This run uses the ASAP7 PDK with modified .lib files. The gates' delay, capacitance and power values were changed, so the results differ from those of the original ASAP7. The other PDK files (.lef, .gds, wire RC) are unchanged.

## config.mk

```make
export PLATFORM = asap7
export DESIGN_NAME = wb_merge
export DESIGN_NICKNAME = d
export VERILOG_FILES = /design/src/rtl/wb_merge_pkg.sv /design/src/rtl/wb_merge_fifo.sv /design/src/rtl/wb_merge.sv
export SDC_FILE = /design/constraint.sdc
export NUM_CORES = 1
export LEC_CHECK = 0
export BUFFER_PORTS_ARGS = -buffer_cell BUFx4_ASAP7_75t_R
export CAP_MARGIN = 30
export CORE_MARGIN = 1
export CORE_UTILIZATION = 42
export CORNER = TC
export CTS_CLUSTER_SIZE = 30
export DETAILED_ROUTE_END_ITERATION = 16
export GPL_TIMING_DRIVEN = 0
export HOLD_SLACK_MARGIN = 5.0
export PLACE_DENSITY_LB_ADDON = 0.15
export SLEW_MARGIN = 20
export SYNTH_ARGS = -nofsm -noshare
export SYNTH_HDL_FRONTEND = slang
export SYNTH_HIERARCHICAL = 1
export SYNTH_MINIMUM_KEEP_SIZE = 0
export SYNTH_SLANG_ARGS = --single-unit
export TC_NLDM_LIB_FILES = /design/modified/asap7sc7p5t_AO_RVT_TT_nldm_211120.lib /design/modified/asap7sc7p5t_INVBUF_RVT_TT_nldm_220122.lib /design/modified/asap7sc7p5t_OA_RVT_TT_nldm_211120.lib /design/modified/asap7sc7p5t_SIMPLE_RVT_TT_nldm_211120.lib /design/modified/asap7sc7p5t_SEQ_RVT_TT_nldm_220123.lib
```

## constraint.sdc

```tcl
# times in ps, capacitances in fF
create_clock -name clk -period 630 [get_ports clk]
set_input_delay 31.5 -clock clk [delete_from_list [all_inputs] [get_ports clk]]
set_output_delay 31.5 -clock clk [all_outputs]
set_load 3 [all_outputs]
```

## src/rtl/wb_merge_pkg.sv

```systemverilog
// Shared types and default widths for the writeback merge stage.
// Optional build macro: WB_MERGE_BYPASS_EN (see wb_merge.sv).
package wb_merge_pkg;

    localparam int WB_ADDR_W = 5;
    localparam int WB_DATA_W = 64;

    // One pending register-file write: destination index and data.
    typedef struct packed {
        logic [WB_ADDR_W-1:0] rd;
        logic [WB_DATA_W-1:0] data;
    } wb_entry_t;

    // Writes to x0 are consumed but never reach the register file.
    function automatic logic wb_is_x0(input logic [WB_ADDR_W-1:0] rd);
        return (rd == '0);
    endfunction

endpackage

```

## src/rtl/wb_merge_fifo.sv

```systemverilog
// In-order holding FIFO for ALU writebacks that lose arbitration.
// Power-of-two depth; pointers wrap naturally at their bit width.
module wb_fifo
    import wb_merge_pkg::*;
#(
    parameter  int DEPTH = 4,
    localparam int PW    = $clog2(DEPTH),
    localparam int CW    = PW + 1
) (
    input  logic          clk,
    input  logic          rst,
    input  logic          push,
    input  logic          pop,
    input  wb_entry_t     din,
    output wb_entry_t     dout,
    output logic          full,
    output logic          empty,
    output logic [CW-1:0] count
);

    wb_entry_t     mem_q [DEPTH];
    logic [PW-1:0] wr_ptr_q, wr_ptr_d;
    logic [PW-1:0] rd_ptr_q, rd_ptr_d;
    logic [CW-1:0] cnt_q, cnt_d;
    logic          do_push;
    logic          do_pop;

    assign full    = (cnt_q == CW'(DEPTH));
    assign empty   = (cnt_q == '0);
    assign count   = cnt_q;
    assign dout    = mem_q[rd_ptr_q];
    assign do_push = push & ~full;
    assign do_pop  = pop & ~empty;

    // Next pointer and occupancy values from the qualified push/pop.
    always_comb begin
        wr_ptr_d = wr_ptr_q;
        rd_ptr_d = rd_ptr_q;
        cnt_d    = cnt_q;
        if (do_push) begin
            wr_ptr_d = wr_ptr_q + PW'(1);
        end
        if (do_pop) begin
            rd_ptr_d = rd_ptr_q + PW'(1);
        end
        unique case ({do_push, do_pop})
            2'b10:   cnt_d = cnt_q + CW'(1);
            2'b01:   cnt_d = cnt_q - CW'(1);
            default: cnt_d = cnt_q;
        endcase
    end

    // Pointer and count state, cleared asynchronously.
    always_ff @(posedge clk or posedge rst) begin
        if (rst) begin
            wr_ptr_q <= '0;
            rd_ptr_q <= '0;
            cnt_q    <= '0;
        end else begin
            wr_ptr_q <= wr_ptr_d;
            rd_ptr_q <= rd_ptr_d;
            cnt_q    <= cnt_d;
        end
    end

    // Entry storage needs no reset; occupancy guards every read.
    always_ff @(posedge clk) begin
        if (do_push) begin
            mem_q[wr_ptr_q] <= din;
        end
    end

endmodule

```

## src/rtl/wb_merge.sv

```systemverilog
// Writeback merge: LSU loads beat ALU results onto the single RF write port.
// Define WB_MERGE_BYPASS_EN to let an idle-cycle ALU result skip the FIFO.
module wb_merge
    import wb_merge_pkg::*;
#(
    parameter  int ADDR_WIDTH = WB_ADDR_W,
    parameter  int DATA_WIDTH = WB_DATA_W,
    parameter  int FIFO_DEPTH = 4,
    localparam int CW         = $clog2(FIFO_DEPTH) + 1
) (
    input  logic                  clk,
    input  logic                  rst,
    input  logic                  alu_valid,
    output logic                  alu_ready,
    input  logic [ADDR_WIDTH-1:0] alu_rd,
    input  logic [DATA_WIDTH-1:0] alu_data,
    input  logic                  lsu_valid,
    input  logic [ADDR_WIDTH-1:0] lsu_rd,
    input  logic [DATA_WIDTH-1:0] lsu_data,
    output logic                  rf_wen,
    output logic [ADDR_WIDTH-1:0] rf_waddr,
    output logic [DATA_WIDTH-1:0] rf_wdata,
    output logic [CW-1:0]         pending
);

    wb_entry_t       alu_ent;
    wb_entry_t       lsu_ent;
    wb_entry_t       head;
    wb_entry_t       sel;
    wb_entry_t       out_q, out_d;
    logic            wen_q, wen_d;
    logic            sel_valid;
    logic            push;
    logic            pop;
    logic            fifo_full;
    logic            fifo_empty;
    logic            alu_acc;
    logic [CW-1:0]   count;

    assign alu_ent = '{rd: alu_rd, data: alu_data};
    assign lsu_ent = '{rd: lsu_rd, data: lsu_data};

    // Ready depends only on occupancy, so a full FIFO always costs a cycle.
    assign alu_ready = (count != CW'(FIFO_DEPTH));
    assign alu_acc   = alu_valid & alu_ready;
    assign pending   = count;

    wb_fifo #(
        .DEPTH (FIFO_DEPTH)
    ) u_fifo (
        .clk   (clk),
        .rst   (rst),
        .push  (push),
        .pop   (pop),
        .din   (alu_ent),
        .dout  (head),
        .full  (fifo_full),
        .empty (fifo_empty),
        .count (count)
    );

    // Pick this cycle's write: LSU, then FIFO head, then a fresh ALU result.
    always_comb begin
        sel       = out_q;
        sel_valid = 1'b0;
        push      = 1'b0;
        pop       = 1'b0;
        if (lsu_valid) begin
            sel       = lsu_ent;
            sel_valid = 1'b1;
            push      = alu_acc;
        end else if (!fifo_empty) begin
            sel       = head;
            sel_valid = 1'b1;
            pop       = 1'b1;
            push      = alu_acc;
        end else if (alu_acc) begin
`ifdef WB_MERGE_BYPASS_EN
            sel       = alu_ent;
            sel_valid = 1'b1;
`else
            push      = 1'b1;
`endif
        end
    end

    // Output register holds its last address/data on idle cycles.
    always_comb begin
        out_d = out_q;
        wen_d = 1'b0;
        if (sel_valid) begin
            out_d = sel;
            wen_d = ~wb_is_x0(sel.rd);
        end
    end

    // Registered write port, cleared asynchronously.
    always_ff @(posedge clk or posedge rst) begin
        if (rst) begin
            out_q <= '0;
            wen_q <= 1'b0;
        end else begin
            out_q <= out_d;
            wen_q <= wen_d;
        end
    end

    assign rf_wen   = wen_q;
    assign rf_waddr = out_q.rd;
    assign rf_wdata = out_q.data;

    logic unused_full;
    assign unused_full = fifo_full;

endmodule
```

## asap7_excerpts/config.mk

```make
# Excerpt of asap7/config.mk
# The design's config.mk overrides what is set with ?=.
export DONT_USE_CELLS          = *x1p*_ASAP7* *xp*_ASAP7*
export DONT_USE_CELLS          += SDF* ICG*
export IO_PLACER_H             ?= M4
export IO_PLACER_V             ?= M5
export PLACE_DENSITY ?= 0.60
export MIN_ROUTING_LAYER       ?= M2
export MIN_CLK_ROUTING_LAYER   ?= M4
export MAX_ROUTING_LAYER       ?= M7
```

## asap7_excerpts/tech.lef

```lef
# Excerpt of asap7/lef/asap7_tech_1x_201209.lef
LAYER M1
  TYPE ROUTING ;
  DIRECTION VERTICAL ;
  PITCH 0.036 ;
  WIDTH 0.018 ;
END M1
LAYER M2
  TYPE ROUTING ;
  DIRECTION HORIZONTAL ;
  WIDTH 0.018 ;
  PITCH 0.045 0.036 ;
END M2
LAYER M3
  TYPE ROUTING ;
  DIRECTION VERTICAL ;
  PITCH 0.036 ;
  WIDTH 0.018 ;
END M3
LAYER M4
  TYPE ROUTING ;
  DIRECTION HORIZONTAL ;
  PITCH 0.048 ;
  WIDTH 0.024 ;
END M4
LAYER M5
  TYPE ROUTING ;
  DIRECTION VERTICAL ;
  PITCH 0.048 ;
  WIDTH 0.024 ;
END M5
LAYER M6
  TYPE ROUTING ;
  DIRECTION HORIZONTAL ;
  PITCH 0.064 ;
  WIDTH 0.032 ;
END M6
LAYER M7
  TYPE ROUTING ;
  DIRECTION VERTICAL ;
  PITCH 0.064 ;
  WIDTH 0.032 ;
  TYPE ROUTING ;
  DIRECTION VERTICAL ;
END M7
# Excerpt of asap7/lef/asap7sc7p5t_28_R_1x_220121a.lef
SITE asap7sc7p5t
  CLASS CORE ;
  SIZE 0.054 BY 0.270 ;
END asap7sc7p5t
```

## asap7_excerpts/setRC.tcl

```tcl
# Excerpt of asap7/setRC.tcl
# Resistance in kohm and capacitance in fF, per um of wire. Final timing uses extracted values instead.
set_layer_rc -layer M2 -resistance 4.62311E-02 -capacitance 1.84542E-01
set_layer_rc -layer M3 -resistance 3.63251E-02 -capacitance 1.53955E-01
set_layer_rc -layer M4 -resistance 2.03083E-02 -capacitance 1.89434E-01
set_layer_rc -layer M5 -resistance 1.93005E-02 -capacitance 1.71593E-01
set_layer_rc -layer M6 -resistance 1.18619E-02 -capacitance 1.76146E-01
set_layer_rc -layer M7 -resistance 1.25311E-02 -capacitance 1.47030E-01
set_wire_rc -signal -resistance 3.23151E-02 -capacitance 1.73323E-01
set_wire_rc -clock -resistance 5.13971E-02 -capacitance 1.44549E-01
```

## asap7_excerpts/modified/cells.lib

```liberty
/* modified .lib (not the original values) */
/* An excerpt, not the whole library; the values are the modified ones that the flow read. Cells:
   for some kinds of gate, the type with the most total area after synthesis of run 1. Some cells of
   the worst setup path after synthesis of run 1 are included. Delay tables are given for some arcs
   of that path, cut to the rows and columns near its slews and loads. Where several tables fit an
   arc's edges, the slowest sets its delay; tables that set no delay on this path are left out. The
   other tables are samples, cut to their first index points. All files have the units and
   conditions of the first. Other cells, attributes and tables are omitted. */
/* /design/modified/asap7sc7p5t_AO_RVT_TT_nldm_211120.lib (modified) */
library (asap7sc7p5t_AO_RVT_TT_nldm_211120) {
  delay_model : table_lookup;
  capacitive_load_unit (1,ff);
  leakage_power_unit : "1pW";
  time_unit : "1ps";
  voltage_unit : "1V";
  nom_voltage : 0.7;
  lu_table_template (delay_template_7x7_x1) {
    variable_1 : input_net_transition;
    variable_2 : total_output_net_capacitance;
  }
  power_lut_template (power_template_7x7_x1) {
    variable_1 : input_transition_time;
    variable_2 : total_output_net_capacitance;
  }
  cell (AO21x1_ASAP7_75t_R) {
    area : 0.08748;
    leakage_power () {
      value : 90.9998;
    }
    pin (Y) {
      direction : output;
      function : "(A1 * A2) + (B)";
      timing () {
        related_pin : "B";
        timing_sense : positive_unate;
        timing_type : combinational;
        when : "(!A1 * A2)";
        cell_rise (delay_template_7x7_x1) {
          index_1 ("5, 10");
          index_2 ("0.72, 1.44");
          values ( \
            "7.97581, 9.76494", \
            "8.99847, 10.7911" \
          );
        }
      }
      internal_power () {
        related_pin : "B";
        when : "(!A1 * !A2)";
        rise_power (power_template_7x7_x1) {
          index_1 ("5, 10");
          index_2 ("0.72, 1.44");
          values ( \
            "0.0929862, 0.0967159", \
            "0.089159, 0.092678" \
          );
        }
      }
    }
    pin (A1) {
      direction : input;
      capacitance : 0.394778;
    }
    pin (A2) {
      direction : input;
      capacitance : 0.404714;
    }
    pin (B) {
      direction : input;
      capacitance : 0.405223;
    }
  }
}
/* /design/modified/asap7sc7p5t_INVBUF_RVT_TT_nldm_220122.lib (modified) */
library (asap7sc7p5t_INVBUF_RVT_TT_nldm_211120) {
  lu_table_template (delay_template_7x7_x1) {
    variable_1 : input_net_transition;
    variable_2 : total_output_net_capacitance;
  }
  cell (BUFx2_ASAP7_75t_R) {
    area : 0.0729;
    leakage_power () {
      value : 65.4845;
    }
    pin (Y) {
      direction : output;
      function : "A";
    }
    pin (A) {
      direction : input;
      capacitance : 0.390024;
    }
  }
  cell (BUFx3_ASAP7_75t_R) {
    area : 0.08748;
    pin (Y) {
      direction : output;
      function : "A";
      timing () {
        related_pin : "A";
        timing_sense : positive_unate;
        timing_type : combinational;
        cell_rise (delay_template_7x7_x1) {
          index_1 ("5, 10");
          index_2 ("1.44, 2.88, 5.76");
          values ( \
            "11.5019, 13.3072, 16.4732", \
            "12.831, 14.6273, 17.7914" \
          );
        }
      }
    }
    pin (A) {
      direction : input;
      capacitance : 0.459601;
    }
  }
  cell (INVx1_ASAP7_75t_R) {
    area : 0.04374;
    leakage_power () {
      value : 21.4867;
    }
    pin (Y) {
      direction : output;
      function : "!A";
      timing () {
        related_pin : "A";
        timing_sense : negative_unate;
        timing_type : combinational;
        cell_fall (delay_template_7x7_x1) {
          index_1 ("20, 40");
          index_2 ("0.72, 1.44");
          values ( \
            "9.60079, 12.7056", \
            "12.6055, 16.9315" \
          );
        }
      }
    }
    pin (A) {
      direction : input;
      capacitance : 0.588932;
    }
  }
}
/* /design/modified/asap7sc7p5t_OA_RVT_TT_nldm_211120.lib (modified) */
library (asap7sc7p5t_OA_RVT_TT_nldm_211120) {
  lu_table_template (delay_template_7x7_x1) {
    variable_1 : input_net_transition;
    variable_2 : total_output_net_capacitance;
  }
  cell (OA211x2_ASAP7_75t_R) {
    area : 0.11664;
    leakage_power () {
      value : 123.588;
    }
    pin (Y) {
      direction : output;
      function : "(A1 * B * C) + (A2 * B * C)";
      timing () {
        related_pin : "B";
        timing_sense : positive_unate;
        timing_type : combinational;
        when : "(A1 * A2 * C)";
        cell_fall (delay_template_7x7_x1) {
          index_1 ("5, 10");
          index_2 ("1.44, 2.88, 5.76");
          values ( \
            "32.6337, 36.3622, 42.3403", \
            "34.2569, 38.0166, 43.9595" \
          );
        }
      }
    }
    pin (A1) {
      direction : input;
      capacitance : 0.366069;
    }
    pin (A2) {
      direction : input;
      capacitance : 0.387681;
    }
    pin (B) {
      direction : input;
      capacitance : 0.295359;
    }
    pin (C) {
      direction : input;
      capacitance : 0.303341;
    }
  }
}
/* /design/modified/asap7sc7p5t_SIMPLE_RVT_TT_nldm_211120.lib (modified) */
library (asap7sc7p5t_SIMPLE_RVT_TT_nldm_211120) {
  lu_table_template (delay_template_7x7_x1) {
    variable_1 : input_net_transition;
    variable_2 : total_output_net_capacitance;
  }
  power_lut_template (power_template_7x7_x1) {
    variable_1 : input_transition_time;
    variable_2 : total_output_net_capacitance;
  }
  cell (AND2x2_ASAP7_75t_R) {
    area : 0.08748;
    leakage_power () {
      value : 101.854;
    }
    pin (Y) {
      direction : output;
      function : "(A * B)";
      timing () {
        related_pin : "B";
        timing_sense : positive_unate;
        timing_type : combinational;
        cell_fall (delay_template_7x7_x1) {
          index_1 ("5, 10, 20, 40");
          index_2 ("1.44, 2.88, 5.76");
          values ( \
            "10.6443, 12.3772, 15.344", \
            "11.5908, 13.3333, 16.2985", \
            "13.6486, 15.3798, 18.3532", \
            "17.2663, 19.0575, 22.0217" \
          );
        }
      }
    }
    pin (A) {
      direction : input;
      capacitance : 0.468826;
    }
    pin (B) {
      direction : input;
      capacitance : 0.510532;
    }
  }
  cell (NAND2x1_ASAP7_75t_R) {
    area : 0.08748;
    leakage_power () {
      value : 52.0042;
    }
    pin (Y) {
      direction : output;
      function : "(!A) + (!B)";
      timing () {
        related_pin : "A";
        timing_sense : negative_unate;
        timing_type : combinational;
        cell_rise (delay_template_7x7_x1) {
          index_1 ("5, 10");
          index_2 ("0.72, 1.44, 2.88");
          values ( \
            "10.3771, 13.3413, 19.1228", \
            "12.0925, 15.154, 20.9162" \
          );
        }
      }
    }
    pin (A) {
      direction : input;
      capacitance : 1.0694;
    }
    pin (B) {
      direction : input;
      capacitance : 1.06956;
    }
  }
  cell (NOR2x1_ASAP7_75t_R) {
    area : 0.08748;
    leakage_power () {
      value : 33.6457;
    }
    pin (Y) {
      direction : output;
      function : "(!A * !B)";
      timing () {
        related_pin : "B";
        timing_sense : negative_unate;
        timing_type : combinational;
        cell_rise (delay_template_7x7_x1) {
          index_1 ("5, 10");
          index_2 ("0.72, 1.44, 2.88");
          values ( \
            "5.34295, 7.25589, 10.964", \
            "6.31374, 8.27411, 11.9421" \
          );
        }
      }
      internal_power () {
        related_pin : "B";
        rise_power (power_template_7x7_x1) {
          index_1 ("5, 10, 20");
          index_2 ("0.72, 1.44, 2.88");
          values ( \
            "0.244047, 0.24883, 0.252266", \
            "0.23631, 0.243669, 0.245711", \
            "0.230997, 0.234919, 0.239276" \
          );
        }
      }
    }
    pin (A) {
      direction : input;
      capacitance : 0.911238;
    }
    pin (B) {
      direction : input;
      capacitance : 0.925634;
    }
  }
  cell (OR2x2_ASAP7_75t_R) {
    area : 0.08748;
    leakage_power () {
      value : 66.0818;
    }
    pin (Y) {
      direction : output;
      function : "(A) + (B)";
    }
    pin (A) {
      direction : input;
      capacitance : 0.445911;
    }
    pin (B) {
      direction : input;
      capacitance : 0.458272;
    }
  }
  cell (OR3x1_ASAP7_75t_R) {
    area : 0.08748;
    pin (Y) {
      direction : output;
      function : "(A) + (B) + (C)";
      timing () {
        related_pin : "B";
        timing_sense : positive_unate;
        timing_type : combinational;
        cell_fall (delay_template_7x7_x1) {
          index_1 ("10, 20");
          index_2 ("1.44, 2.88, 5.76, 11.52");
          values ( \
            "25.725, 30.4752, 38.7095, 54.0047", \
            "27.6426, 32.3901, 40.6257, 55.9323" \
          );
        }
      }
    }
    pin (A) {
      direction : input;
      capacitance : 0.520528;
    }
    pin (B) {
      direction : input;
      capacitance : 0.486695;
    }
    pin (C) {
      direction : input;
      capacitance : 0.486946;
    }
  }
  cell (TIEHIx1_ASAP7_75t_R) {
    area : 0.04374;
    leakage_power () {
      value : 0.754076;
    }
    pin (H) {
      direction : output;
      function : "1";
    }
  }
  cell (XNOR2x2_ASAP7_75t_R) {
    area : 0.16038;
    leakage_power () {
      value : 104.076;
    }
    pin (Y) {
      direction : output;
      function : "(A * B) + (!A * !B)";
      timing () {
        related_pin : "A";
        timing_sense : positive_unate;
        timing_type : combinational;
        when : "B";
        cell_rise (delay_template_7x7_x1) {
          index_1 ("5, 10, 20");
          index_2 ("1.44, 2.88");
          values ( \
            "19.6628, 22.9812", \
            "20.6995, 24.0175", \
            "22.7182, 26.0251" \
          );
        }
      }
    }
    pin (A) {
      direction : input;
      capacitance : 0.700312;
    }
    pin (B) {
      direction : input;
      capacitance : 0.677051;
    }
  }
}
/* /design/modified/asap7sc7p5t_SEQ_RVT_TT_nldm_220123.lib (modified) */
library (asap7sc7p5t_SEQ_RVT_TT_nldm_220123) {
  lu_table_template (delay_template_7x7) {
    variable_1 : input_net_transition;
    variable_2 : total_output_net_capacitance;
  }
  power_lut_template (passive_power_template_7x1) {
    variable_1 : input_transition_time;
  }
  cell (DFFASRHQNx1_ASAP7_75t_R) {
    area : 0.37908;
    pin (QN) {
      direction : output;
      function : "IQN";
      timing () {
        related_pin : "CLK";
        timing_sense : non_unate;
        timing_type : rising_edge;
        cell_fall (delay_template_7x7) {
          index_1 ("5, 10");
          index_2 ("0.72, 1.44, 2.88");
          values ( \
            "34.5288, 38.3678, 44.3626", \
            "35.6583, 39.5062, 45.504" \
          );
        }
      }
    }
    pin (CLK) {
      direction : input;
      capacitance : 0.462899;
    }
    pin (D) {
      direction : input;
      capacitance : 0.561679;
    }
    pin (RESETN) {
      direction : input;
      capacitance : 0.73979;
    }
    pin (SETN) {
      direction : input;
      capacitance : 1.07945;
    }
    ff (IQN,IQNN) {
      clear : "!SETN";
      clocked_on : "CLK";
      next_state : "!D";
      preset : "!RESETN";
    }
  }
  cell (DFFHQNx1_ASAP7_75t_R) {
    area : 0.2916;
    leakage_power () {
      value : 186.087;
    }
    pin (QN) {
      direction : output;
      function : "IQN";
    }
    pin (CLK) {
      direction : input;
      capacitance : 0.474736;
      internal_power () {
        when : "(!D * !QN)";
        fall_power (passive_power_template_7x1) {
          index_1 ("5, 10, 20");
          values ( \
            "0.361517, 0.359355, 0.355639" \
          );
        }
      }
    }
    pin (D) {
      direction : input;
      capacitance : 0.558822;
    }
    ff (IQN,IQNN) {
      clocked_on : "CLK";
      next_state : "!D";
    }
  }
}
```

The following results are with the modified .lib, not the original.
Cells and area after synthesis of run 1, for the excerpt's cell types
{"cell_type": "DFFHQNx1", "n": 276, "area_um2": 80.482}
{"cell_type": "AO21x1", "n": 544, "area_um2": 47.589}
{"cell_type": "DFFASRHQNx1", "n": 77, "area_um2": 29.189}
{"cell_type": "NOR2x1", "n": 280, "area_um2": 24.494}
{"cell_type": "BUFx2", "n": 316, "area_um2": 23.036}
{"cell_type": "BUFx3", "n": 204, "area_um2": 17.846}
{"cell_type": "AND2x2", "n": 139, "area_um2": 12.160}
{"cell_type": "INVx1", "n": 220, "area_um2": 9.623}
{"cell_type": "OA211x2", "n": 75, "area_um2": 8.748}
{"cell_type": "NAND2x1", "n": 70, "area_um2": 6.124}
{"cell_type": "XNOR2x2", "n": 4, "area_um2": 0.642}
{"cell_type": "OR2x2", "n": 7, "area_um2": 0.612}
{"cell_type": "OR3x1", "n": 3, "area_um2": 0.262}
{"cell_type": "TIEHIx1", "n": 2, "area_um2": 0.087}
{"cell_type": "types not in the excerpt (15)", "n": 127, "area_um2": 19.406}
{"cell_type": "all cells", "n": 2344, "area_um2": 280.300}

Cell delays on the worst setup path before layout of run 1
OpenSTA, ideal clock, no wires.
{"block": "synth_path_start", "path_type": "register to register", "launch_clock_arrival_ps": 0.0}
{"cell_type": "DFFASRHQNx1", "pins": "CLK to QN", "edge_in_out": "rise to fall", "in_slew_ps": 0.0, "load_cap_fF": 0.39, "cell_delay_ps": 31.6, "out_arrival_ps": 31.6}
{"cell_type": "BUFx2", "pins": "A to Y", "edge_in_out": "fall to fall", "in_slew_ps": 12.0, "load_cap_fF": 4.80, "cell_delay_ps": 20.6, "out_arrival_ps": 52.2}
{"cell_type": "INVx1", "pins": "A to Y", "edge_in_out": "fall to rise", "in_slew_ps": 15.4, "load_cap_fF": 4.46, "cell_delay_ps": 24.3, "out_arrival_ps": 76.6}
{"cell_type": "INVx1", "pins": "A to Y", "edge_in_out": "rise to fall", "in_slew_ps": 39.7, "load_cap_fF": 0.49, "cell_delay_ps": 11.2, "out_arrival_ps": 87.7}
{"cell_type": "OR3x1", "pins": "B to Y", "edge_in_out": "fall to fall", "in_slew_ps": 12.0, "load_cap_fF": 3.51, "cell_delay_ps": 32.7, "out_arrival_ps": 120.4}
{"cell_type": "AND2x2", "pins": "B to Y", "edge_in_out": "fall to fall", "in_slew_ps": 24.3, "load_cap_fF": 2.58, "cell_delay_ps": 15.8, "out_arrival_ps": 136.2}
{"cell_type": "AND2x2", "pins": "B to Y", "edge_in_out": "fall to fall", "in_slew_ps": 7.7, "load_cap_fF": 0.58, "cell_delay_ps": 10.1, "out_arrival_ps": 146.3}
{"cell_type": "OA211x2", "pins": "B to Y", "edge_in_out": "fall to fall", "in_slew_ps": 4.2, "load_cap_fF": 0.46, "cell_delay_ps": 29.8, "out_arrival_ps": 176.2}
{"cell_type": "BUFx3", "pins": "A to Y", "edge_in_out": "fall to fall", "in_slew_ps": 11.4, "load_cap_fF": 3.81, "cell_delay_ps": 16.7, "out_arrival_ps": 192.9}
{"cell_type": "BUFx12f", "pins": "A to Y", "edge_in_out": "fall to fall", "in_slew_ps": 10.0, "load_cap_fF": 12.09, "cell_delay_ps": 15.5, "out_arrival_ps": 208.4}
{"cell_type": "BUFx12f", "pins": "A to Y", "edge_in_out": "fall to fall", "in_slew_ps": 9.4, "load_cap_fF": 9.23, "cell_delay_ps": 14.5, "out_arrival_ps": 222.9}
{"cell_type": "NOR2x1", "pins": "B to Y", "edge_in_out": "fall to rise", "in_slew_ps": 8.1, "load_cap_fF": 0.40, "cell_delay_ps": 5.1, "out_arrival_ps": 228.0}
{"cell_type": "AO21x1", "pins": "B to Y", "edge_in_out": "rise to rise", "in_slew_ps": 6.4, "load_cap_fF": 0.46, "cell_delay_ps": 7.6, "out_arrival_ps": 235.6}
{"cell_type": "BUFx3", "pins": "A to Y", "edge_in_out": "rise to rise", "in_slew_ps": 5.2, "load_cap_fF": 0.56, "cell_delay_ps": 10.5, "out_arrival_ps": 246.0}
{"block": "synth_path_end", "arrival_time_ps": 246.0, "t_required_ps": 622.8, "slack_ps": 376.8}

The following results are with the modified .lib, not the original.
==> results.toml, run 1 <==
[power_and_ir_drop]
p_int_mw = 2.82
power_mw = 4.28
power_frac_seq = 0.238
clkPwrFrac = 0.149
worst_ir_drop_vdd_mv = 3.58
p_per_area_nw_per_um2 = 12800
net-switching-power_mw = 1.46
sw_frac_of_total = 0.340
cellLeakagePower_nw = 181
power_frac_comb = 0.614

[timing]
setup_tns_ps = 0
timing.hold.ws_ps = 9.36
worst_pin_slew_ps = 80.6
max_freq_mhz = 3250
fin_skew_ps = 5.35
slew_headroom = 0.748
finalHoldViolCount = 0
finalCritPeriodShare = 0.488
rsz0062_at_grt = "no"
finalMaxSlewViolations = 0
layout_setup_ws_ps = 323
min_period_ps = 307
setup_viol = 0

[yosys]
ys_seq_area_frac = 0.391
synth_cell_types = 29
async_flop_share = 0.218
avgSynthCellArea_sq_um = 0.120
synthCells = 2344
yosys_warnings = 33
ys_seq_elements = 353
synth_flop_cell = "DFFHQNx1"
synth.cell_area_sq_um = 280

[global_routing]
overflow = 0
grt_max_degree = 33
grt.total_usage = 0.101
grt_pass1_wl_um = 9990
grt_pass1_vias = 18600

[floorplan]
die_area_sq_um = 775
ios = 216
dieHeight_um = 27.8
core_region_area_sq_um = 661
die_x_um = 27.8
fp-row-count = 95
initial_core_util = 0.424

[detailed_routing]
routed_wl_um = 6570
drt_iter0_drc = 315
ant_nets = 0
wl_m4_um = 479
firstDrtPassIters = 4
wl_m2_um = 2740
routedWlPerCell_um = 2.13
routed-wl-m3_um = 3180
routed.top_layer = "M5"
detail_route.vias_per_cell = 6.31
drcViolationCount = 0
dr_total_vias = 19400

[cells_and_area]
multi_input_area_sq_um = 111
stdcell_area_sq_um = 336
final_nets = 2965
fillers = 3572
num_antenna_cells = 0
stdcell_count = 3081
drive_above_1_share = 0.430
seqCellArea_sq_um = 110
syn_to_final_growth_pct = 19.7
final_util = 0.508

[place]
pre_cts_slack_ps = 329
hpwlAfterDp_um = 4690
gp_congestion = 0.557
dpl.cell_count = 2873
placed_area_sq_um = 313
port-buffer-count = 214

[status]
status = "completed"

[clock_network]
cts_setup_buffers = 0
cts_tree = "done"
cts_resized = 0
root_buffer = "BUFx8"
h-tree-depth = 1
clkLatencyLatePin_ps = 65
cts_sinks = 353
ctsHoldBuffers = 152
clockBufferDepth = 3
cts_made_buffers = 27
clk_pin_slew_worst_paths_ps = 12

[setup_path]
cp_max_fo = 10
crit_arrival_ps = 365
slowest_delay_ps = 62
worstSetupPathType = "flop to flop"
worstSetupStartpointType = "flop"
cp_common_cell = "BUFx2"
cp.buffers_inverters = 4
crit_chain = "INVx1 -> BUFx2 -> OA211x2 -> AO21x1 -> BUFx2 -> AND2x2 -> OA31x2 -> OR4x1 -> OA22x2 -> BUFx6f"
cp_slowest_cell = "DFFASRHQNx1"
required_ps = 688
cp_top_family = "compound AO/OA/AOI/OAI gates"
end_kind = "flop"

[flow_run]
cap_violations = 0

[hold_path]
hold_class = "primary input to flop"
[final timing paths]
| check | startpoint | end | slack [ps] | depth (start not counted) |
|---|---|---|---|---|
| setup reg to reg | u_fifo/rd_ptr_q[1] | rf_wen | 323 | 10 |
| hold reg to reg | u_fifo/mem_q[1][60] | u_fifo/mem_q[1][60] | 51 | 3 |
| hold / removal | alu_data[22] | u_fifo/mem_q[0][22] | 9 | 4 |
| max in group asynchronous | rst | rf_wdata[49] | 556 | 5 |
| min in group asynchronous | rst | rf_wdata[10] | 12 | 4 |
| setup / recovery | u_fifo/rd_ptr_q[1] | rf_wen | 323 | 10 |
[sequential cells by signal (all words and copies together), names as in the netlist]
name and cells:
u_fifo/mem_q 276, rf_wdata 64, rf_waddr 5, u_fifo/count 3, u_fifo/rd_ptr_q 2, u_fifo/wr_ptr_q 2, rf_wen 1
[cell families (layout without fill, tap and decap cells)]
logic type,after synthesis,in the layout,share of synthesized area
AND/OR/NAND/NOR,504,504,0.158
XOR/XNOR,5,5,0.00286
AO/OA/AOI/OAI,697,697,0.235
buffers and inverters,783,1207,0.213
flip-flops,353,353,0.391
other,2,77,0.000312
[Yosys cell counts, types with 2 or more instances]
master       number  area (sq um)
AO21x1          544          47.6
BUFx2           316          23.0
NOR2x1          280          24.5
DFFHQNx1        276          80.5
INVx1           220          9.62
BUFx3           204          17.8
AND2x2          139          12.2
DFFASRHQNx1      77          29.2
OA211x2          75          8.75
NAND2x1          70          6.12
AOI21x1          69          8.05
BUFx12f          25          6.56
BUFx6f           16          2.33
OR2x2             7         0.612
OA31x2            4         0.875
XNOR2x2           4         0.642
OR3x1             3         0.262
AND3x1            2         0.175
OAI21x1           2         0.233
TIEHIx1           2        0.0875
[cell type report]
cell class / count / area share
Clock buffer: 32 / 0.0287
Inverter: 221 / 0.0290
Clock inverter: 17 / 0.00408
Sequential cell: 353 / 0.327
Timing Repair Buffer: 375 / 0.102
Tap cell: 238 / 0.0207
Multi-Input combinational cell: 1206 / 0.331
Buffer: 562 / 0.149
Tie cell: 77 / 0.0100
[worst register-to-register path, delay by kind of cell (launching register included)]
| kind | cells | stage delay, ps |
|---|---|---|
| buffers and inverters | 4 | 98 |
| and+or+nand+nor | 2 | 40 |
| DFF | 1 | 62 |
| AOI/OAI and AO/OA | 4 | 100 |
[cell usage in the layout (no fill, tap or decap), types with 3 or more instances in the layout]
cell type / n
AND2x2: 139
AO21x1: 544
AOI21x1: 69
BUFx12f: 25
BUFx16f: 26
BUFx2: 475
BUFx3: 204
BUFx4: 214
BUFx6f: 16
BUFx8: 3
DFFASRHQNx1: 77
DFFHQNx1: 276
INVx1: 219
INVx3: 9
INVx4: 7
NAND2x1: 70
NOR2x1: 280
OA211x2: 75
OA31x2: 4
OR2x2: 7
OR3x1: 3
TIEHIx1: 77
XNOR2x2: 4
[routing by layer]
metal  vias to the layer above  GRT usage
M4                         160     0.0207
M5                           0     0.0165
M7                           -          0
M1                        7933          -
M3                         892      0.212
M2                       10500      0.243
M6                           0          0
[power by group through the flow]
stage	sequential (mW)	combinational [mW]	clock, mW
2_1_floorplan	1.00	2.20	0
3_3_place_gp	1.02	2.59	0
3_5_place_dp	1.03	2.61	0
4_1_cts	1.02	2.64	0.642
5_1_grt	1.04	2.76	0.662
6_report	1.02	2.63	0.636
No activity file was read; power rests on OpenSTA's default activity.
==> run 2, diff against run 1 <==
--- a/config.mk
+++ b/config.mk
@@ -5,6 +5,7 @@
 export SDC_FILE = /design/constraint.sdc
 export NUM_CORES = 1
 export LEC_CHECK = 0
+export ABC_AREA = 1
 export BUFFER_PORTS_ARGS = -buffer_cell BUFx4_ASAP7_75t_R
 export CAP_MARGIN = 30
 export CORE_MARGIN = 1
==> constraint.sdc (replaced) <==
# times in ps, capacitances in fF
create_clock -name clk -period 280 [get_ports clk]
set_input_delay 14 -clock clk [delete_from_list [all_inputs] [get_ports clk]]
set_output_delay 14 -clock clk [all_outputs]
set_load 3 [all_outputs]
The following results are with the modified .lib, not the original.
==> results.toml, run 2 <==
[clock_network]
root_buffer = "BUFx8"
cts_tree = "done"
cts_setup_buffers = 0
clockBufferDepth = 3
h-tree-depth = 1
cts_made_buffers = 26
cts_resized = 0
cts_sinks = 353
clkLatencyLatePin_ps = 65
clk_pin_slew_worst_paths_ps = 11

[power_and_ir_drop]
p_int_mw = 5.31
p_per_area_nw_per_um2 = 24500
cellLeakagePower_nw = 170
worst_ir_drop_vdd_mv = 8.15
sw_frac_of_total = 0.372
power_frac_seq = 0.254
clkPwrFrac = 0.163
net-switching-power_mw = 3.14
power_frac_comb = 0.583

[cells_and_area]
syn_to_final_growth_pct = 27.7
stdcell_count = 3151
layout_common_cells = "BUFx2 (589), INVx1 (440), NOR2x1 (355), AOI21x1 (287), DFFHQNx1 (276)"
final_common_cell = "BUFx2"
num_antenna_cells = 0
largest_register = "u_fifo/mem_q"
multi_input_area_sq_um = 112
largest_reg_flops = 276
drive_above_1_share = 0.381
seqCellArea_sq_um = 110
fillers = 3474
final_nets = 3041
final_util = 0.542

[timing]
worst_pin_slew_ps = 90.9
finalMaxSlewViolations = 0
max_freq_mhz = 3790
setup_viol = 0
finalCritPeriodShare = 0.943
timing.hold.ws_ps = 6.56
fin_skew_ps = 5.83
min_period_ps = 264
slew_headroom = 0.716
rsz0062_at_grt = "no"
finalHoldViolCount = 0

[global_routing]
grt.total_usage = 0.104
overflow = 0
grt_pass1_wl_um = 9910
grt_max_degree = 27
grt_pass1_vias = 19100

[place]
gp_congestion = 0.547
dpl.cell_count = 2668
port-buffer-count = 214
hpwlAfterDp_um = 4380

[yosys]
synth_top_area_frac = 0.298
netlist_top_cells_count = "INVx1 (438), NOR2x1 (355), AOI21x1 (287)"
synthCells = 2144
yosysTopAreaCell = "DFFHQNx1"
synth_cell_types = 27
async_flop_share = 0.218
yosys_warnings = 33
synth.area.top_cells = "DFFHQNx1 (30%), AOI21x1 (12%), NOR2x1 (11%)"
avgSynthCellArea_sq_um = 0.126
synth_flop_cell = "DFFHQNx1"
ys_seq_area_frac = 0.406
yosysMostFrequentCell = "INVx1"
ys_seq_elements = 353
synth.cell_area_sq_um = 270

[hold_path]
hold_class = "primary input to flop"
min_from = "alu_data[9]"

[detailed_routing]
drt_iter0_drc = 369
routed-wl-m3_um = 3210
routed_wl_um = 6430
detail_route.vias_per_cell = 6.28
ant_nets = 0
routed.top_layer = "M5"
dr_total_vias = 19800
firstDrtPassIters = 4
wl_m4_um = 416
drcViolationCount = 0
wl_m2_um = 2650
routedWlPerCell_um = 2.04

[setup_path]
cp_max_fo = 10
rr_startpoint = "u_fifo/rd_ptr_q[0]"
crit_path_end = "rf_wen"
worstReg2RegEnd = "rf_wen"
required_ps = 333
r2r_slack_ps = 16
startpoint = "u_fifo/rd_ptr_q[0]"
end_kind = "flop"
worstSetupStartpointType = "flop"
crit_arrival_ps = 317
worstSetupPathType = "flop to flop"
rr_worst_depth = 11

[floorplan]
core_region_area_sq_um = 636
fp-row-count = 93
ios = 216
initial_core_util = 0.425
dieHeight_um = 27.4
die_x_um = 27.4
die_area_sq_um = 748

[flow_run]
cap_violations = 0

[status]
status = "completed"
run 2: cell count changes in the layout (fill, tap and decap cells not counted), sizes merged, moves of 69 or more:
cell and delta:
AO21 -473, AO22 +69, AOI21 +218, INV +214, NOR2 +77, OA211 -75
run 2: worst min path at each step:
| stage | to | slack, ps | depth (start not counted) |
|---|---|---|---|
| floorplan | u_fifo/count[0] | 16 | 1 |
| detailed placement | rf_waddr[1] | 39 | 3 |
| global placement | rf_waddr[1] | 38 | 3 |
| finish | u_fifo/mem_q[1][9] | 7 | 5 |
| CTS | u_fifo/mem_q[1][35] | 5 | 6 |
| global route | u_fifo/mem_q[0][9] | 5 | 5 |
run 2: cell families (layout without fill, tap and decap cells):
logic type | after synthesis | count (layout) | synth area share
flops | 353 | 353 | 0.406
compound gates | 565 | 565 | 0.244
simple gates | 514 | 514 | 0.167
xor+xnor | 4 | 4 | 0.00238
buf+inv | 706 | 1405 | 0.180
other cells | 2 | 77 | 0.000324
run 2: what timing repair did:
item	in CTS	in global routing
endpoints found under the setup margin	0	0
hold buffers	432	4
hold endpoints to repair	381	6
run 2: cell type report:
| cell class | instances | area share |
|---|---|---|
| plain buffers | 266 | 0.0850 |
| clock buffers | 35 | 0.0279 |
| clock inverters | 12 | 0.00241 |
| inverters | 440 | 0.0561 |
| multi-input cells | 1083 | 0.324 |
| flip-flops and latches | 353 | 0.318 |
| well taps | 233 | 0.0197 |
| tie cells | 77 | 0.00977 |
| repair buffers | 652 | 0.157 |
run 2: per-stage QoR:
stage / instance area (sq um) / TNS [ps] / setup WS [ps] / power (mW)
final: 345 / 0 / 15.8 / 8.45
after global routing: 345 / 0 / 3.67 / 8.81
after CTS: 345 / 0 / 18.2 / 8.49
after detailed placement: 303 / 0 / 34.3 / 6.87
after global placement: 302 / -1292 / -29.3 / 6.83
after floorplan: 273 / 0 / 41.1 / 5.98
run 2: worst max-delay path, stage by stage, from the launching register on:
cell and delay, ps:
DFFASRHQNx1 56, INVx1 47, BUFx2 35, OA21x2 23
AO22x1 12, BUFx2 13, NAND2x1 8, AND2x2 12
AND3x1 8, BUFx2 13, AOI21x1 6, BUFx2 12
run 2: power by group through the flow:
stage          clock network (mW)  logic, mW  registers [mW]
5_1_grt                      1.44       5.19            2.19
3_3_place_gp                    0       4.66            2.16
2_1_floorplan                   0       3.84            2.14
6_report                     1.38       4.93            2.15
4_1_cts                      1.39       4.94            2.15
3_5_place_dp                    0       4.70            2.17
run 2: metal layers:
layer | GRT usage | vias to the layer above
M1 | - | 7953
M2 | 0.245 | 10800
M3 | 0.225 | 865
M4 | 0.0156 | 164
M5 | 0.0164 | 0
M6 | 0 | 0
M7 | 0 | -
==> run 3, diff against run 2 <==
--- a/config.mk
+++ b/config.mk
@@ -5,7 +5,6 @@
 export SDC_FILE = /design/constraint.sdc
 export NUM_CORES = 1
 export LEC_CHECK = 0
-export ABC_AREA = 1
 export BUFFER_PORTS_ARGS = -buffer_cell BUFx4_ASAP7_75t_R
 export CAP_MARGIN = 30
 export CORE_MARGIN = 1
The following results are with the modified .lib, not the original.
==> results.toml, run 3 (synthesis results as in run 1) <==
[status]
status = "completed"

[floorplan]
core_region_area_sq_um = 661
die_x_um = 27.8
initial_core_util = 0.424
fp-row-count = 95
ios = 216
dieHeight_um = 27.8
die_area_sq_um = 775

[flow_run]
cap_violations = 0

[timing]
worst_pin_slew_ps = 77.2
slew_headroom = 0.759
finalMaxSlewViolations = 0
finalCritPeriodShare = 0.963
setup_tns_ps = 0
rsz0062_at_grt = "no"
setup_viol = 0
max_freq_mhz = 3710
min_period_ps = 270
fin_skew_ps = 5.50
finalHoldViolCount = 0

[detailed_routing]
routedWlPerCell_um = 2.02
routed-wl-m3_um = 3290
firstDrtPassIters = 4
ant_nets = 0
wl_m2_um = 2780
dr_total_vias = 20600
drcViolationCount = 0
routed.top_layer = "M5"
wl_m4_um = 497
detail_route.vias_per_cell = 6.19
drt_iter0_drc = 328
routed_wl_um = 6740

[power_and_ir_drop]
p_int_mw = 6.57
cellLeakagePower_nw = 189
sw_frac_of_total = 0.336
power_mw = 9.89
clkPwrFrac = 0.145
p_per_area_nw_per_um2 = 27900
net-switching-power_mw = 3.32
power_frac_seq = 0.231
power_frac_comb = 0.625
worst_ir_drop_vdd_mv = 8.10

[cells_and_area]
drive_above_1_share = 0.478
layout_common_cells = "BUFx2 (720), AO21x1 (544), NOR2x1 (280), DFFHQNx1 (276), INVx1 (217)"
final_common_cell = "BUFx2"
stdcell_area_sq_um = 354
largest_register = "u_fifo/mem_q"
syn_to_final_growth_pct = 26.4
largest_reg_flops = 276
final_nets = 3219
num_antenna_cells = 0
stdcell_count = 3335

[clock_network]
h-tree-depth = 1
clk_pin_slew_worst_paths_ps = 12
clkLatencyLatePin_ps = 65
cts_made_buffers = 27
cts_sinks = 353
cts_tree = "done"
clockBufferDepth = 3
root_buffer = "BUFx8"

[setup_path]
worstSetupStartpointType = "flop"
startpoint = "u_fifo/count[2]"
r2r_slack_ps = 10
cp_max_fo = 10
worstSetupPathType = "flop to flop"
end_kind = "flop"
worstReg2RegEnd = "u_fifo/mem_q[2][30]"
rr_startpoint = "u_fifo/count[2]"
crit_arrival_ps = 324
required_ps = 334
rr_worst_depth = 14

[hold_path]
whs_endpoint = "u_fifo/mem_q[3][30]"
hold_class = "primary input to flop"
min_path_cells = 5
min_from = "alu_data[30]"

[global_routing]
overflow = 0
grt_pass1_wl_um = 10400
grt.total_usage = 0.104
grt_max_degree = 33
grt_pass1_vias = 20000

[place]
gp_congestion = 0.557
dpl.cell_count = 2873
port-buffer-count = 214
placed_area_sq_um = 313
hpwlAfterDp_um = 4690
-- run 3: power groups by stage --
stage                     registers (mW)  clock network, mW  logic [mW]
after CTS                           2.28               1.44        6.19
after detailed placement            2.31                  0        5.87
final                               2.28               1.43        6.18
after global routing                2.33               1.49        6.48
after global placement              2.30                  0        5.83
after floorplan                     2.26                  0        4.95
-- run 3: worst max path at each step --
stage | to | slack, ps | depth (start not counted)
floorplan | u_fifo/mem_q[2][7] | 27 | 13
global placement | rf_wen | -24 | 10
detailed placement | rf_wen | -21 | 10
CTS | rf_wdata[52] | 3 | 13
global route | rf_wen | 2 | 12
finish | u_fifo/mem_q[2][30] | 10 | 14
-- run 3: area by class of cell --
class / instances / area, sq um
flip-flops and latches: 353 / 110
plain buffers: 561 / 50.0
multi-input cells: 1206 / 111
clock buffers: 32 / 9.62
clock inverters: 17 / 1.37
fillers: 3589 / 306
inverters: 221 / 9.77
repair buffers: 630 / 52.7
tie cells: 77 / 3.37
well taps: 238 / 6.94
-- run 3: metrics by stage --
| stage | setup slack (ps) | hold WS [ps] | utilization |
|---|---|---|---|
| 2_1_floorplan | 26.8 | 15.6 | - |
| 3_3_place_gp | -24.0 | 42.2 | 0.473 |
| 3_5_place_dp | -21.4 | 35.8 | 0.474 |
| 4_1_cts | 3.08 | 5.04 | 0.536 |
| 5_1_grt | 1.97 | 5.02 | 0.536 |
| 6_report | 10.5 | 8.67 | 0.536 |
-- run 3: repair_timing --
| action | CTS | global route |
|---|---|---|
| resized for setup | 7 | 6 |
| setup endpoints to repair | 4 | 52 |
| hold buffers | 412 | 1 |
| setup buffers | 1 | 0 |
| hold endpoints to repair | 422 | 3 |
-- run 3: worst max-delay path: stages, from the launching register on --
cell and delay, ps:
DFFASRHQNx1 34, BUFx2 22, INVx2 16, INVx1 9, OR3x1 25, AND2x2 15, AND2x2 12, OA211x2 30
BUFx3 17, BUFx12f 16, BUFx12f 16, NOR2x1 6, AO21x1 8, BUFx2 12, BUFx3 11
-- run 3: metal layers --
metal  vias to the layer above  track usage
M7                           -            0
M6                           0            0
M5                           0       0.0161
M4                         165       0.0210
M3                         926        0.223
M2                       11100        0.247
M1                        8441            -
